===== config.mk =====
export PLATFORM = asap7
export DESIGN_NAME = rf_wb_arbiter
export DESIGN_NICKNAME = d
export VERILOG_FILES = /design/src/rtl/rf_wb_arbiter.sv
export SDC_FILE = /design/constraint.sdc
export NUM_CORES = 1
export LEC_CHECK = 0
export BUFFER_PORTS_ARGS = -buffer_cell BUFx2_ASAP7_75t_R
export CELL_PAD_IN_SITES_DETAIL_PLACEMENT = 0
export CELL_PAD_IN_SITES_GLOBAL_PLACEMENT = 2
export CORE_MARGIN = 1.2
export CORE_UTILIZATION = 25
export CORNER = TC
export CTS_BUF_LIST = BUFx4_ASAP7_75t_R BUFx8_ASAP7_75t_R
export CTS_CLUSTER_SIZE = 12
export DETAILED_ROUTE_END_ITERATION = 7
export PLACE_DENSITY_LB_ADDON = 0.1
export SYNTH_ARGS = -nofsm -noshare
export SYNTH_HDL_FRONTEND = slang
export SYNTH_SLANG_ARGS = --single-unit

===== constraint.sdc =====
# times in ps, capacitances in fF
create_clock -name clk -period 670 [get_ports clk]
set_input_delay 134 -clock clk [delete_from_list [all_inputs] [get_ports clk]]
set_output_delay 134 -clock clk [all_outputs]
set_load 1 [all_outputs]

===== src/rtl/rf_wb_arbiter.sv =====
// Round-robin writeback arbiter: shares the integer register file's single write port among NREQ sources.
// Latency: the grant is combinational in cycle N, and the registered wb_* write appears in cycle N+1.
// Backpressure: none toward the register file; exactly one pending request is accepted whenever any req_valid is high.
// Optional decode bypass of the registered write when RF_WB_BYPASS_EN is defined.
module rf_wb_arbiter #(
  parameter int XLEN = 64,
  // legal range 2..8; requester i owns slice i of every packed request bus
  parameter int NREQ = 3
) (
  input  logic                   clk,
  input  logic                   reset,
  input  logic [NREQ-1:0]        req_valid,
  input  logic [5*NREQ-1:0]      req_rd,
  input  logic [XLEN*NREQ-1:0]   req_data,
  output logic [NREQ-1:0]        req_ready,
  output logic                   wb_we,
  output logic [4:0]             wb_rd,
  output logic [XLEN-1:0]        wb_data,
  output logic [2:0]             wb_src
`ifdef RF_WB_BYPASS_EN
  ,
  input  logic [4:0]             rs1,
  input  logic [4:0]             rs2,
  output logic                   fwd1_hit,
  output logic                   fwd2_hit,
  output logic [XLEN-1:0]        fwd1_data,
  output logic [XLEN-1:0]        fwd2_data
`endif
);

  // Request buses are widened to 8 entries so a 3-bit requester index selects them exactly.
  logic [7:0]      valid_pad;
  logic [4:0]      rd_arr   [8];
  logic [XLEN-1:0] data_arr [8];

  // Round-robin pointer: the index of the most recently granted requester.
  logic [2:0]      rr_last_q, rr_last_d;

  // Registered write toward the register file.
  logic            wb_we_q,   wb_we_d;
  logic [4:0]      wb_rd_q,   wb_rd_d;
  logic [XLEN-1:0] wb_data_q, wb_data_d;
  logic [2:0]      wb_src_q,  wb_src_d;

  // Arbitration result for the current cycle.
  logic            grant_vld;
  logic [2:0]      grant_idx;
  logic [4:0]      grant_rd;
  logic [XLEN-1:0] grant_data;
  logic [3:0]      cand_sum;
  logic [2:0]      cand;

  assign valid_pad = 8'(req_valid);

  genvar g;
  generate
    for (g = 0; g < 8; g++) begin : g_slice
      if (g < NREQ) begin : g_live
        assign rd_arr[g]   = req_rd[5*g +: 5];
        assign data_arr[g] = req_data[XLEN*g +: XLEN];
      end else begin : g_tie
        assign rd_arr[g]   = 5'd0;
        assign data_arr[g] = '0;
      end
    end
  endgenerate

  // Search upward from rr_last+1, wrapping modulo NREQ; the first valid requester wins.
  // Reset suppresses the grant, so a request raised during reset stays pending.
  always_comb begin
    grant_vld = 1'b0;
    grant_idx = 3'd0;
    cand_sum  = 4'd0;
    cand      = 3'd0;
    for (int k = 1; k <= NREQ; k++) begin
      cand_sum = {1'b0, rr_last_q} + 4'(k);
      if (cand_sum >= 4'(NREQ)) begin
        cand_sum = cand_sum - 4'(NREQ);
      end
      cand = cand_sum[2:0];
      if (!grant_vld && valid_pad[cand] && !reset) begin
        grant_vld = 1'b1;
        grant_idx = cand;
      end
    end
  end

  // Select the winner's payload and drive the one-hot ready.
  always_comb begin
    grant_rd   = rd_arr[grant_idx];
    grant_data = data_arr[grant_idx];
    for (int i = 0; i < NREQ; i++) begin
      req_ready[i] = grant_vld && (grant_idx == 3'(i));
    end
  end

  // Next state: the pointer moves only on a grant.
  // A grant to rd==0 still uses the slot, but it never writes.
  always_comb begin
    rr_last_d = rr_last_q;
    wb_we_d   = 1'b0;
    wb_rd_d   = wb_rd_q;
    wb_data_d = wb_data_q;
    wb_src_d  = wb_src_q;
    if (grant_vld) begin
      rr_last_d = grant_idx;
      wb_we_d   = (grant_rd != 5'd0);
      wb_rd_d   = grant_rd;
      wb_data_d = grant_data;
      wb_src_d  = grant_idx;
    end
  end

  // State registers. Reset leaves the pointer at NREQ-1, so requester 0 leads after reset.
  always_ff @(posedge clk or posedge reset) begin
    if (reset) begin
      rr_last_q <= 3'(NREQ - 1);
      wb_we_q   <= 1'b0;
      wb_rd_q   <= 5'd0;
      wb_data_q <= '0;
      wb_src_q  <= 3'd0;
    end else begin
      rr_last_q <= rr_last_d;
      wb_we_q   <= wb_we_d;
      wb_rd_q   <= wb_rd_d;
      wb_data_q <= wb_data_d;
      wb_src_q  <= wb_src_d;
    end
  end

  assign wb_we   = wb_we_q;
  assign wb_rd   = wb_rd_q;
  assign wb_data = wb_data_q;
  assign wb_src  = wb_src_q;

`ifdef RF_WB_BYPASS_EN
  // Forward the in-flight write to decode; the register file does not return this value until the next cycle.
  always_comb begin
    fwd1_hit  = wb_we_q && (rs1 == wb_rd_q) && (rs1 != 5'd0);
    fwd2_hit  = wb_we_q && (rs2 == wb_rd_q) && (rs2 != 5'd0);
    fwd1_data = fwd1_hit ? wb_data_q : '0;
    fwd2_data = fwd2_hit ? wb_data_q : '0;
  end
`endif

endmodule


==> flow_summary.toml, run 1 <==
[die]
coreArea_sq_um = 257
num_rows = 59
die_h_um = 18.6
die_w_um = 18.6
initial_core_util_pct = 25.5
die_area_sq_um = 346
ios = 288

[clock_network]
ctsResizeCount = 0
cts_setup_buffers = 0
hold_buffers = 0
cts.sinks = 73
path_clk_slew_ps = 23
root_buffer = "BUFx4"
cts_tree = "built"
cts_buffers = 9
cts_buffer_depth = 2
clk_latency_ps = 64
htreeDepth = 3

[sta]
hold_viol = 0
worst_slew_pin_slew_ps = 250
max_freq_ghz = 1.93
rsz0062_at_grt = "false"
min_period_ps = 519
min_period_over_period_pct = 77.5
worst_hold_slack_ps = 58.0
slew_viol_final = 0
setup_violations = 0
max-slew-margin-rel_pct = 22.0
finalClockSkew_ps = 3.99
setup_tns_ps = 0

[cells_and_area]
drive_gt1_share_pct = 52.2
instances_no_fill = 953
areaGrowthSynthToFinish_pct = 40.3
diodes = 0
nNetsFinal = 1042

[synth]
synth-seq-cells = 73
synth.most_common_cell = "AO21x1"
synthAdderAreaFrac_pct = 0
synth_xor_area_share_pct = 0
yosysWarnings = 1
synth_top_area_share_pct = 42.2
synth_comb_area_leader = "compound AO/OA/AOI/OAI gates"
synth_area_per_cell_sq_um = 0.133
syn_inst = 494
synth_area_sq_um = 65.6
synth_area_leaders = "DFFASRHQNx1 42%, AO21x1 13%, AO22x1 13%, AND2x2 9.1%, AO21x2 6.2%"
yosys.area_share.simple_pct = 11.9
synth_compound_area_share_pct = 35.7
ys.flop_type = "DFFASRHQNx1"
synth-seq-area-share_pct = 42.2
yosys.area.top_type = "DFFASRHQNx1"
synthTopCellsByCount = "100 x AO21x1, 76 x INVx1, 73 x DFFASRHQNx1"
async_reset_ff_share_pct = 100
synth_cell_types = 30

[pwr]
max-vdd-ir-drop_uv = 1110
p_int_w = 0.000279
powerDensity_nw_per_um2 = 4470
p_leak_nw = 63.4
sw_frac_of_total_pct = 32.2
switchingPower_w = 0.000132
power_w = 0.000411
sequentialPowerShare_pct = 36.9
clkPwrFrac_pct = 21.1
comb_power_share_pct = 42.0

[worst_setup_path]
r2r_start = "rr_last_q[1]$_DFFE_PP1P_"
timing.rr.end = "wb_we$_DFF_PP0_"
cp-start-kind = "primary input"
cp_max_fo = 70
worstPathArrival_ps = 385
crit_start = "req_valid[0]"
end_kind = "output pin"
path_class = "in -> out"
required_ps = 536
rrSetupSlack_ps = 254
crit_end = "req_ready[0]"
worstRegToRegCells = 8

[place]
place_inst = 937
place_congestion = 0.555
post-dp-hpwl_um = 1630
portBuffers = 286

[global_routing]
grt_max_degree = 75
grt_pass1_vias = 6041
grt_pass1_wl_um = 3170
grtUsageTotal_pct = 7.29
grt_overflow = 0

[routing]
via_per_inst = 6.35
dr.pass1.iters = 4
ant_nets = 0
drc_errors = 0
routed_wl_um = 2140
vias = 6055
routedWlPerCell_um = 2.24
first_iter_violations = 146

[outcome]
status = "finished, final reports clean"

[min_path]
hp-class = "reg -> reg"

[job]
max_cap_violations = 0
power groups by stage:
stage               Combinational [W]   Clock, W  Sequential, W
floorplan                    0.000114          0       0.000154
global placement             0.000175          0       0.000155
detailed placement           0.000175          0       0.000155
CTS                          0.000176  0.0000898       0.000152
global route                 0.000185  0.0000935       0.000153
finish                       0.000173  0.0000869       0.000152
critical path, stage by stage:
cell     delay [ps]
BUFx2            19
NOR2x1           13
OR3x2            47
NAND3x2          23
BUFx3            72
AND3x1           40
BUFx2            21
registers in the layout (all words and copies together) (netlist names):
| name | flops |
|---|---|
| rr_last_q | 2 |
| wb_data | 64 |
| wb_rd | 5 |
| wb_src | 1 |
| wb_we | 1 |
logic make-up after synthesis:
family	Yosys count
flops	73
buf+inv	116
compound gates	218
simple gates	85
other cells	2
metal layers:
layer / routed length (um) / GRT usage [%]
M2: 773 / 15.1
M5: 221 / 4.32
M7: 0 / 0
M4: 224 / 3.37
M6: 0 / 0
M3: 918 / 13.4
layout by cell type, fill, tap and decap left out, drive strengths merged, types with 2 or more instances in the layout:
cell type / n
BUF: 302
AO21: 140
INV: 83
DFFASRHQN: 73
TIEHI: 73
AND2: 69
AO22: 64
AND4: 4
OR3: 4
OA21: 3
OR2: 3
AO211: 2
OA22: 2
OA211: 2
AND3: 2
OA31: 2
worst min-delay path by stage:
stage	startpoint	to	slack [ps]	cells after the start
3_5_place_dp	wb_rd[3]$_DFFE_PP0P_	wb_rd[3]$_DFFE_PP0P_	58	1
4_1_cts	wb_rd[3]$_DFFE_PP0P_	wb_rd[3]$_DFFE_PP0P_	58	1
3_3_place_gp	wb_rd[3]$_DFFE_PP0P_	wb_rd[3]$_DFFE_PP0P_	59	1
6_report	wb_rd[3]$_DFFE_PP0P_	wb_rd[3]$_DFFE_PP0P_	58	1
2_1_floorplan	wb_rd[3]$_DFFE_PP0P_	wb_rd[3]$_DFFE_PP0P_	56	1
5_1_grt	wb_rd[3]$_DFFE_PP0P_	wb_rd[3]$_DFFE_PP0P_	62	1
stage by stage:
stage / instance area (sq um) / setup slack, ps / utilization [%]
finish: 92.0 / 151 / 35.8
global route: 92.0 / 129 / 35.8
detailed placement: 90.3 / 146 / 35.1
global placement: 90.3 / 150 / 35.1
CTS: 92.0 / 144 / 35.8
floorplan: 68.7 / 123 / -
final cells by class:
class | instances | area (sq um)
Clock buffer | 12 | 1.44
Inverter | 79 | 3.53
Fill cell | 1431 | 165
Sequential cell | 73 | 27.7
Tap cell | 118 | 3.44
Tie cell | 74 | 3.24
Clock inverter | 4 | 0.306
Multi-Input combinational cell | 303 | 31.2
Timing Repair Buffer | 290 | 21.2
Note: power is estimated with default switching activity, not from simulation.
==> run 2, diff against run 1 <==
- CORE_UTILIZATION: 25 -> 28
- clock period: 670 -> 510 ps (I/O delays scaled with it)
==> flow_summary.toml, run 2 (synthesis results as in run 1) <==
[die]
die_h_um = 17.7
die_area_sq_um = 313
initial_core_util_pct = 28.5
coreArea_sq_um = 230
ios = 288
num_rows = 56
die_w_um = 17.7

[clock_network]
cts_setup_buffers = 0
ctsResizeCount = 0
cts_buffers = 9
cts.sinks = 73
root_buffer = "BUFx4"
cts_tree = "built"
clk_latency_ps = 62
path_clk_slew_ps = 25
hold_buffers = 0
cts_buffer_depth = 2
htreeDepth = 3

[cells_and_area]
largest_reg_flops = 64
areaGrowthSynthToFinish_pct = 40.3
nNetsFinal = 1043
final_common_cell = "BUFx2"
drive_gt1_share_pct = 52.3
diodes = 0
mostFrequentLayoutCells = "286 x BUFx2, 100 x AO21x1, 75 x INVx1"
instances_no_fill = 948
fin_area_sq_um = 92.0

[worst_setup_path]
worstPathArrival_ps = 339
crit_path_top_delay_cell = "DFFASRHQNx1"
cp-start-kind = "flip-flop"
cpPeakStageDelay_ps = 74
path_buf_inv = 3
cp_max_fo = 25
end_kind = "output pin"
path_class = "reg -> out"
crit_family = "buffers and inverters"
cp_cell_sequence = "INVx1 > AO211x2 > AO21x1 > INVx2 > BUFx2"
required_ps = 408

[global_routing]
grt_max_degree = 74
grt_overflow = 0
grtUsageTotal_pct = 8.11
grt_pass1_vias = 5981
grt_pass1_wl_um = 3230

[pwr]
powerDensity_nw_per_um2 = 5890
max-vdd-ir-drop_uv = 1400
p_leak_nw = 63.7

[place]
pre_cts_ws_ps = 77.9
place_area_sq_um = 90.2
portBuffers = 286
place_congestion = 0.531
place_inst = 932
post-dp-hpwl_um = 1600

[job]
max_cap_violations = 0

[routing]
vias = 6058
m4_length_um = 215
routed_wl_um = 2160
routedWlPerCell_um = 2.28
m3_length_um = 897
via_per_inst = 6.39
ant_nets = 0
drt-m2-wl_um = 828
dr.pass1.iters = 4
drc_errors = 0
first_iter_violations = 84

[sta]
min_period_over_period_pct = 86.4
min_period_ps = 440
max_freq_ghz = 2.27
rsz0062_at_grt = "false"
hold_viol = 0
setup_violations = 0
setup_tns_ps = 0
finalClockSkew_ps = 3.13
slew_viol_final = 0
max-slew-margin-rel_pct = 25.4
finalWorstSetupSlack_ps = 69.5
worst_slew_pin_slew_ps = 239

[outcome]
status = "finished, final reports clean"

[min_path]
hp-class = "reg -> reg"
run 2: cell count changes in the layout (fill, tap and decap cells not counted):
cell / previous run / this run
INVx3: 2 / 4
INVx2: 4 / 3
INVx4: 2 / 1
BUFx6f: 0 / 1
run 2: layout make-up:
type	instances	area (sq um)
clock buffer	12	1.44
clock inverter	4	0.306
fill	1312	138
inverter	79	3.53
multi-input combinational	303	31.2
sequential	73	27.7
tap	112	3.27
tie	74	3.24
timing repair buffer	291	21.3
run 2: power by group:
| part | leakage, nW | internal [W] | switching, W |
|---|---|---|---|
| combinational | 48.9 | 0.000124 | 0.000103 |
| clock | 2.12 | 0.0000545 | 0.0000609 |
| sequential | 12.7 | 0.000188 | 0.0000109 |
| total | 63.7 | 0.000367 | 0.000175 |
run 2: final timing paths:
| check | from | end | slack [ps] | depth (start not counted) |
|---|---|---|---|---|
| max | rr_last_q[1]$_DFFE_PP1P_ | req_ready[2] | 70 | 5 |
| max in group asynchronous | reset | rr_last_q[1]$_DFFE_PP1P_ | 306 | 3 |
| min | wb_rd[3]$_DFFE_PP0P_ | wb_rd[3]$_DFFE_PP0P_ | 58 | 1 |
| min in group asynchronous | reset | rr_last_q[0]$_DFFE_PP0P_ | 106 | 3 |
| max reg2reg | rr_last_q[1]$_DFFE_PP1P_ | wb_we$_DFF_PP0_ | 127 | 7 |
| min reg2reg | wb_rd[3]$_DFFE_PP0P_ | wb_rd[3]$_DFFE_PP0P_ | 58 | 1 |
run 2: stage by stage:
step,hold slack [ps],utilization [%],total power [W]
after floorplan,56.2,-,0.000352
after CTS,58.2,40.0,0.000549
after detailed placement,59.1,39.2,0.000433
after global routing,60.4,40.0,0.000567
final,57.5,40.0,0.000542
after global placement,58.6,39.2,0.000432
run 2: worst register-to-register path, stage delays in order, from the launching register on:
cell and delay, ps:
DFFASRHQNx1 72, INVx1 27, OR3x2 51, NAND3x2 26
BUFx3 75, AO211x2 60, AO221x1 32, OA31x2 27
run 2: metal layers:
| metal | global-route usage, % | vias up | share of wire (%) |
|---|---|---|---|
| M7 | 0 | - | 0 |
| M6 | 0 | 4 | 0 |
| M5 | 5.34 | 6 | 10 |
| M4 | 3.37 | 187 | 10 |
| M3 | 14.1 | 428 | 42 |
| M2 | 17.5 | 3159 | 38 |
| M1 | - | 2274 | - |
==> run 3, diff against run 2 <==
==> constraint.sdc (replaced) <==
# times in ps, capacitances in fF
create_clock -name clk -period 510 [get_ports clk]
set_input_delay 0 -clock clk [delete_from_list [all_inputs] [get_ports clk]]
set_output_delay 0 -clock clk [all_outputs]
set_load 1 [all_outputs]
==> flow_summary.toml, run 3 (synthesis results as in run 1) <==
[die]
coreArea_sq_um = 230
initial_core_util_pct = 28.5
die_w_um = 17.7
die_h_um = 17.7
num_rows = 56
die_area_sq_um = 313
ios = 288

[worst_setup_path]
worstPathArrival_ps = 446
crit_path_top_delay_cell = "BUFx3"
end_kind = "flip-flop"
path_class = "reg -> reg"
path_buf_inv = 4
crit_family = "buffers and inverters"
cp-start-kind = "flip-flop"
cp_cell_sequence = "INVx1 > OR3x2 > NAND3x2 > BUFx3 > AO211x2 > BUFx2 > AND3x1 > BUFx2 > AO21x1"
cp_max_fo = 70
required_ps = 556
cpPeakStageDelay_ps = 80
critPathMostFrequentCell = "BUFx2"

[clock_network]
htreeDepth = 3
cts_buffer_depth = 2
cts_setup_buffers = 0
cts_buffers = 9
root_buffer = "BUFx4"
cts_tree = "built"
hold_buffers = 193
clk_latency_ps = 63
cts.sinks = 73
ctsResizeCount = 0
path_clk_slew_ps = 25

[sta]
worst_slew_pin_slew_ps = 272
max-slew-margin-rel_pct = 15.1
slew_viol_final = 0
min_period_ps = 400
finalClockSkew_ps = 4.02
hold_viol = 0
min_period_over_period_pct = 78.5
rsz0062_at_grt = "false"
setup_tns_ps = 0
max_freq_ghz = 2.50
finalWorstSetupSlack_ps = 110
setup_violations = 0

[place]
post-dp-hpwl_um = 1590
portBuffers = 286
pre_cts_ws_ps = 130
place_inst = 931
place_congestion = 0.551

[routing]
ant_nets = 0
vias = 7192
via_per_inst = 5.84
dr.pass1.iters = 4
routed_wl_um = 2270
drc_errors = 0
routedWlPerCell_um = 1.85
first_iter_violations = 132

[global_routing]
grt_pass1_wl_um = 3450
grtUsageTotal_pct = 8.53
grt_overflow = 0
grt_pass1_vias = 6915
grt_max_degree = 75

[cells_and_area]
instances_no_fill = 1231
nNetsFinal = 1326
utilization_pct = 48.9
drive_gt1_share_pct = 64.3
areaGrowthSynthToFinish_pct = 71.6
final_common_cell = "BUFx2"
largest_reg_flops = 64
diodes = 0
mostFrequentLayoutCells = "570 x BUFx2, 100 x AO21x1, 75 x INVx1"

[pwr]
p_leak_nw = 83.0
max-vdd-ir-drop_uv = 1380
powerDensity_nw_per_um2 = 5370

[job]
max_cap_violations = 0

[min_path]
hp-class = "in -> reg"

[outcome]
status = "finished, final reports clean"
[run 3: cell types whose count changed in the layout (fill, tap and decap cells not counted), sizes merged]
cell,before,now
BUF,303,586
[run 3: worst register-to-register path: cells and delay by family, from the launching register on]
kind	cells	stage delay (ps)
AO/OA/AOI/OAI	2	72
buffers and inverters	4	142
flip-flops	1	70
AND/OR/NAND/NOR	3	98
[run 3: path summary, 6_finish.rpt]
kind                                          start                       end  slack [ps]  cells after the start
setup / recovery           rr_last_q[1]$_DFFE_PP1P_      wb_rd[2]$_DFFE_PP0P_         110                      9
hold / removal                         req_data[82]   wb_data[18]$_DFFE_PP0P_           5                      5
setup reg to reg           rr_last_q[1]$_DFFE_PP1P_      wb_rd[2]$_DFFE_PP0P_         110                      9
hold reg to reg                wb_rd[2]$_DFFE_PP0P_      wb_rd[2]$_DFFE_PP0P_          70                      2
max in group asynchronous                     reset  rr_last_q[1]$_DFFE_PP1P_         407                      4
min in group asynchronous                     reset     wb_src[1]$_DFFE_PP0P_           7                      4
[run 3: power breakdown]
group          switching, W  internal, W  total (W)
clock network     0.0000628    0.0000516   0.000114
registers         0.0000107     0.000188   0.000199
logic              0.000119     0.000172   0.000292
[run 3: per-layer routing]
layer	track usage [%]	up-vias	wire (um)
M1	-	2840	-
M2	18.1	3739	863
M3	16.3	437	1030
M4	3.73	168	215
M5	3.99	4	163
M6	0	4	0
M7	0	-	0
[run 3: area by class of cell]
class / instances / area, sq um
Sequential cell: 73 / 27.7
Tap cell: 112 / 3.27
Clock inverter: 4 / 0.321
Inverter: 79 / 3.53
Timing Repair Buffer: 574 / 42.0
Fill cell: 1377 / 118
Clock buffer: 12 / 1.37
Tie cell: 74 / 3.24
Multi-Input combinational cell: 303 / 31.2
[run 3: metrics by stage]
stage,area (sq um),hold WS [ps],total power [W]
floorplan,68.7,10.8,0.000352
global placement,90.1,33.1,0.000432
detailed placement,90.1,33.8,0.000433
CTS,106,-27.2,0.000596
global route,113,0.451,0.000634
finish,113,5.05,0.000605
